--- config.mk ---
export PLATFORM = ihp-sg13g2
export DESIGN_NAME = gem_match_window_sorter_flat
export DESIGN_NICKNAME = d
export VERILOG_FILES = /design/src/rtl/gem_match_window_sorter_if.sv /design/src/rtl/gem_match_window_sorter.sv /design/src/flat_wrapper.sv
export SDC_FILE = /design/constraint.sdc
export NUM_CORES = 1
export LEC_CHECK = 0
export BUFFER_PORTS_ARGS = -buffer_cell sg13g2_buf_4
export CAP_MARGIN = 10
export CELL_PAD_IN_SITES_DETAIL_PLACEMENT = 0
export CELL_PAD_IN_SITES_GLOBAL_PLACEMENT = 1
export CORE_MARGIN = 30
export CORE_UTILIZATION = 35
export CTS_BUF_LIST = sg13g2_buf_4 sg13g2_buf_8
export CTS_CLUSTER_DIAMETER = 120
export DETAILED_ROUTE_END_ITERATION = 10
export GPL_ROUTABILITY_DRIVEN = 0
export HOLD_SLACK_MARGIN = 0.02
export PLACE_DENSITY = 0.76
export SLEW_MARGIN = 10
export SYNTH_ARGS = -nofsm -noshare
export SYNTH_HDL_FRONTEND = slang
export SYNTH_SLANG_ARGS = --single-unit
--- constraint.sdc ---
create_clock -name clock -period 2.79 [get_ports clock]
set_clock_uncertainty 0.2 [all_clocks]
set_input_delay 0.1395 -clock clock [delete_from_list [all_inputs] [get_ports clock]]
set_output_delay 0.1395 -clock clock [all_outputs]
set_load 0.005 [all_outputs]
--- src/rtl/gem_match_window_sorter_if.sv ---
//==============================================================================
// Module : gem_match_window_sorter_if
// Desc   : Candidate-window handshake and match-vector bundle for the sorter.
// Rev    : 1.0  initial release
//==============================================================================
`default_nettype none

interface gem_match_window_sorter_if #(
   parameter int MXCLUSTER_CHAMBER = 8
);
   localparam int CLUSTER_W = (MXCLUSTER_CHAMBER > 1) ? $clog2(MXCLUSTER_CHAMBER) : 1;

   logic                         lct_start;
   logic                         match_valid;
   logic [MXCLUSTER_CHAMBER-1:0] a0c0_gem_match;
   logic [MXCLUSTER_CHAMBER-1:0] a0c1_gem_match;
   logic [MXCLUSTER_CHAMBER-1:0] a1c0_gem_match;
   logic [MXCLUSTER_CHAMBER-1:0] a1c1_gem_match;
   logic [MXCLUSTER_CHAMBER-1:0] a0c0_copad_match;
   logic [MXCLUSTER_CHAMBER-1:0] a0c1_copad_match;
   logic [MXCLUSTER_CHAMBER-1:0] a1c0_copad_match;
   logic [MXCLUSTER_CHAMBER-1:0] a1c1_copad_match;
   logic                         busy;
   logic                         best_vpf;
   logic [3:0]                   best_pri;
   logic [CLUSTER_W-1:0]         best_cluster;
   logic                         best_copad;
   logic                         best_nomatch;
   logic [7:0]                   drop_cnt;

   modport master (
      output lct_start, match_valid,
      output a0c0_gem_match, a0c1_gem_match, a1c0_gem_match, a1c1_gem_match,
      output a0c0_copad_match, a0c1_copad_match, a1c0_copad_match, a1c1_copad_match,
      input  busy, best_vpf, best_pri, best_cluster, best_copad, best_nomatch, drop_cnt
   );

   modport slave (
      input  lct_start, match_valid,
      input  a0c0_gem_match, a0c1_gem_match, a1c0_gem_match, a1c1_gem_match,
      input  a0c0_copad_match, a0c1_copad_match, a1c0_copad_match, a1c1_copad_match,
      output busy, best_vpf, best_pri, best_cluster, best_copad, best_nomatch, drop_cnt
   );
endinterface

`default_nettype wire

--- src/rtl/gem_match_window_sorter.sv ---
//==============================================================================
// Module : gem_match_window_sorter
// Desc   : Collects ALCTxCLCT GEM/copad matches over a bx window, reports best.
//          Optional macro GEM_COPAD_EARLY_OUT_EN closes the window on a copad hit.
// Rev    : 1.0  initial release
//==============================================================================
`default_nettype none

module gem_match_window_sorter #(
   parameter int WIN_BX            = 4,
   parameter int MXCLUSTER_CHAMBER = 8
) (
   input  wire logic                  clock,
   input  wire logic                  reset,
   gem_match_window_sorter_if.slave   bus
);
   localparam int CLUSTER_W = (MXCLUSTER_CHAMBER > 1) ? $clog2(MXCLUSTER_CHAMBER) : 1;

   typedef enum logic [1:0] {
      IDLE = 2'd0,
      WAIT = 2'd1,
      DONE = 2'd2
   } state_t;

   state_t                       state;
   state_t                       state_nxt;
   logic [2:0]                   win_cnt;
   logic [3:0]                   held_pri;
   logic [CLUSTER_W-1:0]         held_cluster;
   logic [MXCLUSTER_CHAMBER-1:0] vec [8];
   logic [3:0]                   cand_pri;
   logic [MXCLUSTER_CHAMBER-1:0] cand_vec;
   logic [CLUSTER_W-1:0]         cand_cluster;
   logic                         sample;
   logic                         take;
   logic                         win_last;
   logic                         early_out;
   logic [3:0]                   new_pri;
   logic [CLUSTER_W-1:0]         new_cluster;
   logic [3:0]                   best_pri_q;
   logic [CLUSTER_W-1:0]         best_cluster_q;
   logic                         best_copad_q;
   logic                         best_nomatch_q;
   logic [7:0]                   drop_cnt_q;

   // Index i holds priority code i+1: copads first, then GEM-only, pair order a0c0..a1c1
   always_comb begin
      vec[0] = bus.a0c0_copad_match;
      vec[1] = bus.a0c1_copad_match;
      vec[2] = bus.a1c0_copad_match;
      vec[3] = bus.a1c1_copad_match;
      vec[4] = bus.a0c0_gem_match;
      vec[5] = bus.a0c1_gem_match;
      vec[6] = bus.a1c0_gem_match;
      vec[7] = bus.a1c1_gem_match;
   end

   always_comb begin
      cand_pri = 4'd0;
      cand_vec = '0;
      for (int i = 7; i >= 0; i--) begin
         if (|vec[i]) begin
            cand_pri = 4'(i + 1);
            cand_vec = vec[i];
         end
      end
   end

   always_comb begin
      cand_cluster = '0;
      for (int i = MXCLUSTER_CHAMBER - 1; i >= 0; i--) begin
         if (cand_vec[i]) cand_cluster = CLUSTER_W'(i);
      end
   end

   assign sample      = (state == WAIT) && bus.match_valid;
   assign take        = sample && (cand_pri != 4'd0) && ((held_pri == 4'd0) || (cand_pri < held_pri));
   assign new_pri     = take ? cand_pri : held_pri;
   assign new_cluster = take ? cand_cluster : held_cluster;
   assign win_last    = (win_cnt == 3'(WIN_BX - 1));

`ifdef GEM_COPAD_EARLY_OUT_EN
   assign early_out = sample && (cand_pri != 4'd0) && (cand_pri <= 4'd4);
`else
   assign early_out = 1'b0;
`endif

   always_comb begin
      state_nxt = state;
      case (state)
         IDLE:    if (bus.lct_start) state_nxt = WAIT;
         WAIT:    if (early_out || win_last) state_nxt = DONE;
         DONE:    state_nxt = IDLE;
         default: state_nxt = IDLE;
      endcase
   end

   always_ff @(posedge clock) begin
      if (reset) begin
         state          <= IDLE;
         win_cnt        <= 3'd0;
         held_pri       <= 4'd0;
         held_cluster   <= '0;
         best_pri_q     <= 4'd0;
         best_cluster_q <= '0;
         best_copad_q   <= 1'b0;
         best_nomatch_q <= 1'b0;
         drop_cnt_q     <= 8'd0;
      end else begin
         state <= state_nxt;
         if (state == WAIT) begin
            win_cnt      <= win_cnt + 3'd1;
            held_pri     <= new_pri;
            held_cluster <= new_cluster;
         end else begin
            win_cnt      <= 3'd0;
            held_pri     <= 4'd0;
            held_cluster <= '0;
         end
         // Result fields are captured on entry to DONE so they already include the last sampled bx
         if ((state == WAIT) && (state_nxt == DONE)) begin
            best_pri_q     <= new_pri;
            best_cluster_q <= new_cluster;
            best_copad_q   <= (new_pri != 4'd0) && (new_pri <= 4'd4);
            best_nomatch_q <= (new_pri == 4'd0);
         end
         if (bus.lct_start && (state != IDLE) && (drop_cnt_q != 8'hFF)) begin
            drop_cnt_q <= drop_cnt_q + 8'd1;
         end
      end
   end

   assign bus.busy         = (state != IDLE);
   assign bus.best_vpf     = (state == DONE);
   assign bus.best_pri     = best_pri_q;
   assign bus.best_cluster = best_cluster_q;
   assign bus.best_copad   = best_copad_q;
   assign bus.best_nomatch = best_nomatch_q;
   assign bus.drop_cnt     = drop_cnt_q;

endmodule

`default_nettype wire
--- src/flat_wrapper.sv ---
// flat-port wrapper written by rule: the top's interface ports become plain ports
module gem_match_window_sorter_flat 
#(
   parameter int WIN_BX            = 4,
   parameter int MXCLUSTER_CHAMBER = 8
)
  (clock, reset, bus_lct_start, bus_match_valid, bus_a0c0_gem_match, bus_a0c1_gem_match, bus_a1c0_gem_match, bus_a1c1_gem_match, bus_a0c0_copad_match, bus_a0c1_copad_match, bus_a1c0_copad_match, bus_a1c1_copad_match, bus_busy, bus_best_vpf, bus_best_pri, bus_best_cluster, bus_best_copad, bus_best_nomatch, bus_drop_cnt);
  gem_match_window_sorter_if #(.MXCLUSTER_CHAMBER(MXCLUSTER_CHAMBER)) bus_i ();
  input  wire logic clock;
  input  wire logic reset;
  input wire logic [$bits(bus_i.lct_start)-1:0] bus_lct_start;
  input wire logic [$bits(bus_i.match_valid)-1:0] bus_match_valid;
  input wire logic [$bits(bus_i.a0c0_gem_match)-1:0] bus_a0c0_gem_match;
  input wire logic [$bits(bus_i.a0c1_gem_match)-1:0] bus_a0c1_gem_match;
  input wire logic [$bits(bus_i.a1c0_gem_match)-1:0] bus_a1c0_gem_match;
  input wire logic [$bits(bus_i.a1c1_gem_match)-1:0] bus_a1c1_gem_match;
  input wire logic [$bits(bus_i.a0c0_copad_match)-1:0] bus_a0c0_copad_match;
  input wire logic [$bits(bus_i.a0c1_copad_match)-1:0] bus_a0c1_copad_match;
  input wire logic [$bits(bus_i.a1c0_copad_match)-1:0] bus_a1c0_copad_match;
  input wire logic [$bits(bus_i.a1c1_copad_match)-1:0] bus_a1c1_copad_match;
  output wire logic [$bits(bus_i.busy)-1:0] bus_busy;
  output wire logic [$bits(bus_i.best_vpf)-1:0] bus_best_vpf;
  output wire logic [$bits(bus_i.best_pri)-1:0] bus_best_pri;
  output wire logic [$bits(bus_i.best_cluster)-1:0] bus_best_cluster;
  output wire logic [$bits(bus_i.best_copad)-1:0] bus_best_copad;
  output wire logic [$bits(bus_i.best_nomatch)-1:0] bus_best_nomatch;
  output wire logic [$bits(bus_i.drop_cnt)-1:0] bus_drop_cnt;
  assign bus_i.lct_start = bus_lct_start;
  assign bus_i.match_valid = bus_match_valid;
  assign bus_i.a0c0_gem_match = bus_a0c0_gem_match;
  assign bus_i.a0c1_gem_match = bus_a0c1_gem_match;
  assign bus_i.a1c0_gem_match = bus_a1c0_gem_match;
  assign bus_i.a1c1_gem_match = bus_a1c1_gem_match;
  assign bus_i.a0c0_copad_match = bus_a0c0_copad_match;
  assign bus_i.a0c1_copad_match = bus_a0c1_copad_match;
  assign bus_i.a1c0_copad_match = bus_a1c0_copad_match;
  assign bus_i.a1c1_copad_match = bus_a1c1_copad_match;
  assign bus_busy = bus_i.busy;
  assign bus_best_vpf = bus_i.best_vpf;
  assign bus_best_pri = bus_i.best_pri;
  assign bus_best_cluster = bus_i.best_cluster;
  assign bus_best_copad = bus_i.best_copad;
  assign bus_best_nomatch = bus_i.best_nomatch;
  assign bus_drop_cnt = bus_i.drop_cnt;
  gem_match_window_sorter #(.WIN_BX(WIN_BX), .MXCLUSTER_CHAMBER(MXCLUSTER_CHAMBER)) u_core (.clock(clock), .reset(reset), .bus(bus_i));
endmodule
# == Word-level counts from Yosys, hierarchy flattened ==
# Cells that the tools add are included.
# totals
output_inout_bits,19
wordCells,71
in_bits,68
ff_bits,29
# classes
n_bitwise,1
n_addsub,2
n_mux,29
eq_ne,5
reduce_logical,23
magnitude_cmp,2
# ops
operator,count
$mux W8,8
$reduce_or A8 Y1,8
$mux W4,9
$mux W3,9
$add A8 B1 Y8 const B,1
$logic_not A4 Y1,2
$ne A8 B8 Y1 const B,1
$reduce_bool A4 Y1,2
$logic_and A1 B1 Y1,7
$eq A2 B2 Y1 const B,2
$le A4 B3 Y1 const B,1
$lt A4 B4 Y1,1
$mux W2,2
$pmux W2 S2,1
$add A3 B1 Y3 const B,1
$eq A3 B2 Y1 const B,1
$eq A2 B1 Y1 const B,1
$logic_not A2 Y1,1
$reduce_bool A2 Y1,1
$reduce_or A2 Y1,1
$logic_or A1 B1 Y1,1
$not A1 Y1,1

# == Longest topological paths before layout ==
# Gate-level depths: netlist (run 1).
# depth
ltp_word,18
mapped_depth,11
mapped_depth_nobuf,9

# == Worst setup path after synthesis (run 1) ==
# No wires, ideal clock.
# synth_timing
kind,input to register
from,input bus_a1c0_gem_match[0]
to,register u_core.best_copad_q (netlist: u_core.bus.best_copad)
path_buffers,1
path_slack_ns,0.943
setup_time_ns,0.123
arrival_time_ns,1.524
path_stages,10
required_time_ns,2.467
cell_sequence,nor4_2 and2_1 a21oi_2 a221oi_1 a221oi_1 a221oi_1 buf_4 mux2_2 mux2_1 o21ai_1
# synth_via
elab_chain_cells,14
word_cells_on_any_way,17
classes_between,order compare (2); mux (8); reduce/logical (7)
# synth_rtl
element,line,source
from (decl),flat_wrapper.sv:15,input wire logic [$bits(bus_i.a1c0_gem_match)-1:0] bus_a1c0_gem_match;
$reduce_or A8 Y1 (*),gem_match_window_sorter.sv:62,if (|vec[i]) begin
$mux W4 (*) (7 in series),gem_match_window_sorter.sv:62,
$lt A4 B4 Y1 / $reduce_bool A4 Y1 (equally long branches),gem_match_window_sorter.sv:77,assign take = sample && (cand_pri != 4'd0) && ((held_pri == 4'd0) || (cand_pri < held_pri));
$logic_or A1 B1 Y1 / $logic_and A1 B1 Y1 (equally long branches),gem_match_window_sorter.sv:77,
$logic_and A1 B1 Y1,gem_match_window_sorter.sv:77,
$mux W4 (*),gem_match_window_sorter.sv:78,assign new_pri = take ? cand_pri : held_pri;
$le A4 B3 Y1 / $reduce_bool A4 Y1 (equally long branches),gem_match_window_sorter.sv:124,best_copad_q <= (new_pri != 4'd0) && (new_pri <= 4'd4);
$logic_and A1 B1 Y1 (*),gem_match_window_sorter.sv:124,
to (signal assigned),gem_match_window_sorter.sv:124,
to (decl),gem_match_window_sorter.sv:42,logic best_copad_q;
# Mark *: on every way between the ends. The rest lies on a longest branch, timed or not.
# A chain may end at the register's enable or synchronous reset.

# == Final worst setup path (run 1) ==
# Same ends and word-level chain as after synthesis.

==> results of run 1 <==
final timing paths:
check | endpoint | slack (ns)
setup / recovery | u_core.bus.best_copad$_SDFFE_PP0P_ | 0.64
hold / removal | u_core.bus.drop_cnt[7]$_SDFFE_PP0P_ | 0.06
setup reg to reg | u_core.bus.best_copad$_SDFFE_PP0P_ | 0.91
hold reg to reg | u_core.win_cnt[0]$_SDFF_PP0_ | 0.08
layout make-up:
type / count / area, um^2 / area share, %
inverter: 15 / 81.65 / 1.388
timing repair buffer: 97 / 1346 / 22.89
clock buffer: 9 / 130.6 / 2.222
sequential: 29 / 1421 / 24.16
clock inverter: 3 / 16.33 / 0.2777
multi-input combinational: 260 / 2674 / 45.48
tie: 29 / 210.5 / 3.579
per-layer routing:
metal / wire length, um / track usage (%) / share of wire, % / vias up
Metal3: 5693 / 9.303 / 47 / 18
Metal5: 0 / 0 / 0 / -
Metal4: 69 / 0 / 0.57 / 0
Metal2: 6305 / 13.91 / 52 / 1208
Metal1: - / - / - / 1394
synthesized netlist by cell type (all sizes together) (2+ instances only):
| master | count | area (um^2) |
|---|---|---|
| nor3 | 15 | 136.1 |
| and2 | 13 | 117.9 |
| o21ai | 25 | 226.8 |
| or2 | 6 | 56.25 |
| xnor2 | 3 | 43.55 |
| nand2 | 33 | 246.8 |
| nand4 | 9 | 97.98 |
| mux2 | 6 | 117.9 |
| and3 | 2 | 25.40 |
| nand3 | 12 | 108.9 |
| inv | 15 | 81.65 |
| or4 | 3 | 43.55 |
| a221oi | 18 | 261.3 |
| nor4 | 19 | 293.9 |
| xor2 | 5 | 72.58 |
| nor2 | 43 | 319.3 |
| nor2b | 7 | 63.50 |
| buf | 7 | 83.46 |
| a21o | 15 | 190.5 |
| a21oi | 21 | 196.0 |
| dfrbpq | 29 | 1421 |
| nand2b | 3 | 27.22 |
logic make-up (layout without fill, tap and decap cells):
logic type	count (synthesis)	after routing	share of synthesized area, %
AO/OA/AOI/OAI	79	79	20.49
XOR/XNOR	8	8	2.721
buffers and inverters	22	124	3.869
flip-flops	29	29	33.29
multiplexers	6	6	2.764
other	1	29	0.1701
AND/OR/NAND/NOR	167	167	36.69
registers in the layout (all words and copies together) (netlist names):
register / cells
u_core.bus.drop_cnt: 8
u_core.bus.best_pri: 4
u_core.held_pri: 4
u_core.bus.best_cluster: 3
u_core.held_cluster: 3
u_core.win_cnt: 3
u_core.state: 2
u_core.bus.best_copad: 1
u_core.bus.best_nomatch: 1
power breakdown:
| group | internal [W] | switching [W] |
|---|---|---|
| Sequential | 0.000567 | 0.00000275 |
| Clock | 0.000121 | 0.000102 |
| Combinational | 0.0000703 | 0.0000581 |
worst reg2reg max path, stage delays in order (launching register included):
cell	delay [ns]
dfrbpq_1	0.23
nor3_1	0.15
mux2_2	0.15
a221oi_1	0.04
a221oi_1	0.50
mux2_2	0.30
mux2_1	0.14
o21ai_1	0.05
timing repair:
action,in CTS,in global routing
endpoints found under the hold margin,6,0
endpoints found under the setup margin,0,0
hold buffers,2,0
through the flow:
stage | std cells | hold WS (ns)
finish | 442 | 0.05808
global route | 442 | 0.07363
CTS | 442 | 0.05332
detailed placement | 428 | 0.07038
global placement | 428 | 0.06701
floorplan | 340 | 0.002101
==> impl_metrics.csv, run 1 <==
group,metric,value,unit
cts,cts_made_buffers,9,
synth,synthFlopType,"dfrbpq_1",
min_path,hp-start,"bus_lct_start",
cts,cts_tree,"built",
global_routing,grt_pass1_vias,2713,
cts,cts_root_buffer,"buf_4",
synth,synth_seq_cells,29,
final_layout,final_nets,509,
final_layout,stdcell_area,5880,um^2
cts,ctsHtreeMaxLevel,3,
floorplanning,tap_cells,0,
final_layout,drive_above_1_share,26.02,%
placed_design,post_dp_cell_area,5701,um^2
timing,max_slew.worst_pin.slew,0.5715,ns
final_layout,utilization,48.80,%
worst_setup_path,critPathSlowestCell,"a221oi_1",
power_and_ir_drop,leakage,416.4,nW
placed_design,port_buffers,86,
placed_design,post-place-ws,0.4346,ns
job,maxCapViolCount,0,
global_routing,grt_pass1_wl,18460,um
worst_setup_path,cp_data_required_time,2.69,ns
power_and_ir_drop,ir_drop,2.001,mV
power_and_ir_drop,power,0.0009214,W
worst_setup_path,crit_start,"bus_a1c0_gem_match[0]",
detailed_routing,drtIter0Drc,106,
worst_setup_path,path_class,"primary input to register",
detailed_routing,routed_wl,12070,um
run_status,status,"completed",
timing,finalCritPeriodShare,77.23,%
worst_setup_path,end_kind,"register",
detailed_routing,drt-vias-per-instance,5.928,
worst_setup_path,worstPathCellList,"buf_4 > nor4_2 > and2_1 > a21oi_2 > a221oi_1 > a221oi_1 > a221oi_1 > mux2_2 > mux2_1 > o21ai_1",
cts,cts_setup_buffers,0,
detailed_routing,drtPass1Iterations,4,
floorplanning,core_area,12050,um^2
worst_setup_path,cp_max_fo,8,
cts,insertion_delay,0.22,ns
worst_setup_path,critPathArrivalTime,2.05,ns
worst_setup_path,path_buf_inv,1,
detailed_routing,drtAntennaViolNets,0,
cts,clk_pin_slew,0.04,ns
placed_design,dpl.hpwl,10710,um
worst_setup_path,startpoint_type,"primary input",
worst_setup_path,reg2reg_depth,7,
floorplanning,initial_core_util,35.42,%
timing,fin_crit,2.155,ns
global_routing,grt_max_degree,9,
worst_setup_path,slowest_delay,0.50,ns
synth,ys_warn_count,1,
worst_setup_path,cp_common_cell,"a221oi_1",
cts,cts_resized,0,
power_and_ir_drop,power.density,156.7,nW/um^2
synth,synth_cells,312,
final_layout,fillers,732,
timing,rsz0062_at_grt,"no",
detailed_routing,routedWlPerCell,27.31,um
final_layout,syn_to_final_growth,37.80,%
final_layout,final_cell_mix,"buf_4, nor2_1, nand2_1",
cts,clock-sinks,29,
floorplanning,rows,29,
timing,drv_fanout,0,
synth,ys_seq_area_share,33.29,%
timing,setup_tns,0,ns
global_routing,antenna_found_initial,0,
floorplanning,die_w,170.4,um
timing,fmax,0.4641,GHz
final_layout,diodes,0,
timing,relSlewSlack,77.21,%
detailed_routing,drc,0,
timing,setup_viol,0,
detailed_routing,vias,2620,
worst_setup_path,cp_top_family,"compound AO/OA/AOI/OAI gates",
synth,netlist_area,4267,um^2
worst_setup_path,path_depth,10,
min_path,hold_class,"primary input to register",
min_path,holdPathStages,5,
worst_setup_path,r2r-start,"u_core.held_pri[2]$_SDFF_PP0_",
timing,fin_ws,0.6352,ns
floorplanning,dieArea,29040,um^2
floorplanning,die_h,170.4,um
floorplanning,io_pins,87,
final_layout,final_common_cell,"buf_4",
global_routing,grt_util_all_layers,5.679,%
synth,ys_types,34,
cts,cts.path.max_buffers,2,
timing,finalHoldViolations,0,
synth,syn_area_per_cell,13.68,um^2
global_routing,grt_overflow,0,
timing,slew_viol_final,0,
Power figures use the tool's default switching activity.
==> run 2, diff against run 1 <==
==> constraint.sdc (replaced) <==
create_clock -name clock -period 2.2 [get_ports clock]
set_clock_uncertainty 0.2 [all_clocks]
set_input_delay 0.11 -clock clock [delete_from_list [all_inputs] [get_ports clock]]
set_output_delay 0.11 -clock clock [all_outputs]
set_load 0.005 [all_outputs]
==> impl_metrics.csv, run 2 (synthesized netlist as in run 1, its figures left out) <==
group,metric,value,unit
power_and_ir_drop,power,0.001172,W
final_layout,stdcell_area,5917,um^2
detailed_routing,drtIter0Drc,182,
worst_setup_path,worstPathCellList,"buf_4 > nor4_1 > nand4_1 > a21oi_2 > a221oi_1 > a221oi_1 > a221oi_1 > buf_1 > mux2_2 > nand2_1 > a21oi_1",
final_layout,largest_reg_flops,8,
final_layout,final_nets,514,
power_and_ir_drop,p_sw_share,17.94,%
floorplanning,dieArea,29040,um^2
detailed_routing,drtAntennaViolNets,0,
floorplanning,die_w,170.4,um
final_layout,syn_to_final_growth,38.65,%
timing,timing.hold.ws,0.04978,ns
final_layout,instances_no_fill,447,
global_routing,grt_util_all_layers,5.765,%
floorplanning,core_area,12050,um^2
worst_setup_path,startpoint_type,"primary input",
power_and_ir_drop,p_comb_share,14.0,%
placed_design,post_dp_cell_area,5737,um^2
timing,max_slew.worst_pin.slew,0.3407,ns
floorplanning,tap_cells,0,
worst_setup_path,cp_common_cell,"a221oi_1",
worst_setup_path,critPathArrivalTime,1.78,ns
final_layout,diodes,0,
min_path,hold_class,"primary input to register",
cts,clock-sinks,29,
worst_setup_path,r2r-start,"u_core.held_pri[2]$_SDFF_PP0_",
cts,insertion_delay,0.22,ns
power_and_ir_drop,intPower,0.0009614,W
global_routing,grt_pass1_wl,18780,um
worst_setup_path,crit_start,"bus_a1c1_copad_match[2]",
detailed_routing,drtPass1Iterations,4,
global_routing,grt_overflow,0,
detailed_routing,routed_wl,12310,um
power_and_ir_drop,power.density,198.1,nW/um^2
floorplanning,rows,29,
min_path,holdPathStages,6,
detailed_routing,vias,2725,
worst_setup_path,slowest_delay,0.27,ns
worst_setup_path,path_depth,11,
cts,ctsHtreeMaxLevel,3,
cts,cts_root_buffer,"buf_4",
timing,fin_crit,1.891,ns
worst_setup_path,critPathSlowestCell,"nand4_1",
detailed_routing,drt-vias-per-instance,6.096,
global_routing,grt_max_degree,9,
power_and_ir_drop,leakage,418.1,nW
timing,slew_viol_final,0,
global_routing,antenna_found_initial,0,
power_and_ir_drop,ir_drop,2.773,mV
worst_setup_path,cp_top_family,"compound AO/OA/AOI/OAI gates",
timing,finalHoldViolations,0,
global_routing,grt_pass1_vias,2841,
power_and_ir_drop,pwr-share-clk,24.4,%
cts,cts_made_buffers,9,
worst_setup_path,cp_max_fo,7,
placed_design,dpl.hpwl,10740,um
floorplanning,io_pins,87,
final_layout,final_cell_mix,"buf_4, nor2_1, nand2_1",
placed_design,placed_cells,433,
timing,setup_tns,0,ns
timing,setup_viol,0,
detailed_routing,routedWlPerCell,27.53,um
worst_setup_path,cp_data_required_time,2.09,ns
timing,drv_fanout,0,
detailed_routing,drc,0,
worst_setup_path,path_class,"primary input to register",
timing,fmax,0.5290,GHz
timing,finalCritPeriodShare,85.93,%
worst_setup_path,path_buf_inv,2,
cts,clk_pin_slew,0.04,ns
run_status,status,"completed",
min_path,hp-start,"bus_a0c0_copad_match[1]",
cts,cts_tree,"built",
timing,rsz0062_at_grt,"no",
placed_design,port_buffers,86,
power_and_ir_drop,power_frac_seq,61.6,%
job,maxCapViolCount,0,
power_and_ir_drop,switching_power,0.0002103,W
floorplanning,initial_core_util,35.42,%
cts,cts.path.max_buffers,2,
final_layout,fillers,715,
timing,relSlewSlack,86.41,%
cts,cts_resized,0,
floorplanning,die_h,170.4,um
final_layout,drive_above_1_share,25.73,%
worst_setup_path,reg2reg_depth,8,
final_layout,final_common_cell,"buf_4",
worst_setup_path,end_kind,"register",
==> run 2: changes by cell type in the layout (fill, tap and decap cells not counted) <==
cell | before | now
buf_1 | 9 | 14
==> run 2: routing by layer <==
| metal | global-route usage, % | up-vias | wire, um |
|---|---|---|---|
| Metal3 | 9.460 | 42 | 5856 |
| Metal4 | 0 | 0 | 247 |
| Metal5 | 0 | - | 0 |
| Metal2 | 14.09 | 1279 | 6202 |
| Metal1 | - | 1404 | - |
==> run 2: cell type report <==
class	count	area [um^2]	area share, %
tie	29	210.5	3.557
clock inverter	3	16.33	0.2760
timing repair buffer	102	1383	23.37
inverter	15	81.65	1.380
clock buffer	9	130.6	2.208
sequential	29	1421	24.01
multi-input combinational	260	2674	45.20
==> run 2: worst register-to-register path: stages, from the launching register on <==
cell and delay [ns]:
dfrbpq_1 0.25, nor2_1 0.07, a221oi_1 0.13, a221oi_1 0.12
a221oi_1 0.22, buf_1 0.22, mux2_2 0.22, nand2_1 0.04
a21oi_1 0.06
==> run 2: through the flow <==
step	setup slack, ns	util [%]
2_1_floorplan	0.3823	-
3_3_place_gp	0.1639	47.61
3_5_place_dp	0.1065	47.61
4_1_cts	0.3300	49.10
5_1_grt	0.1650	49.10
6_report	0.3095	49.10
==> run 2: path summary, 6_finish.rpt <==
path                                                                 to  slack, ns
worst max register to register      u_core.bus.best_pri[0]$_SDFFE_PP0P_       0.56
worst min register to register             u_core.win_cnt[0]$_SDFF_PP0_       0.08
worst max-delay path                u_core.bus.best_pri[0]$_SDFFE_PP0P_       0.31
worst min-delay path            u_core.bus.best_cluster[1]$_SDFFE_PP0P_       0.05
==> run 2: timing repair <==
| item | 4_1_cts | 5_1_grt |
|---|---|---|
| hold buffers | 2 | 0 |
| setup buffers | 0 | 0 |
| endpoints found under the hold margin | 7 | 0 |
==> run 2: power groups by stage <==
stage / Combinational (W) / Clock (W) / Sequential [W]
2_1_floorplan: 0.0000561 / 0 / 0.000730
3_3_place_gp: 0.000159 / 0 / 0.000730
3_5_place_dp: 0.000159 / 0 / 0.000731
4_1_cts: 0.000162 / 0.000293 / 0.000722
5_1_grt: 0.000177 / 0.000317 / 0.000722
6_report: 0.000164 / 0.000286 / 0.000723
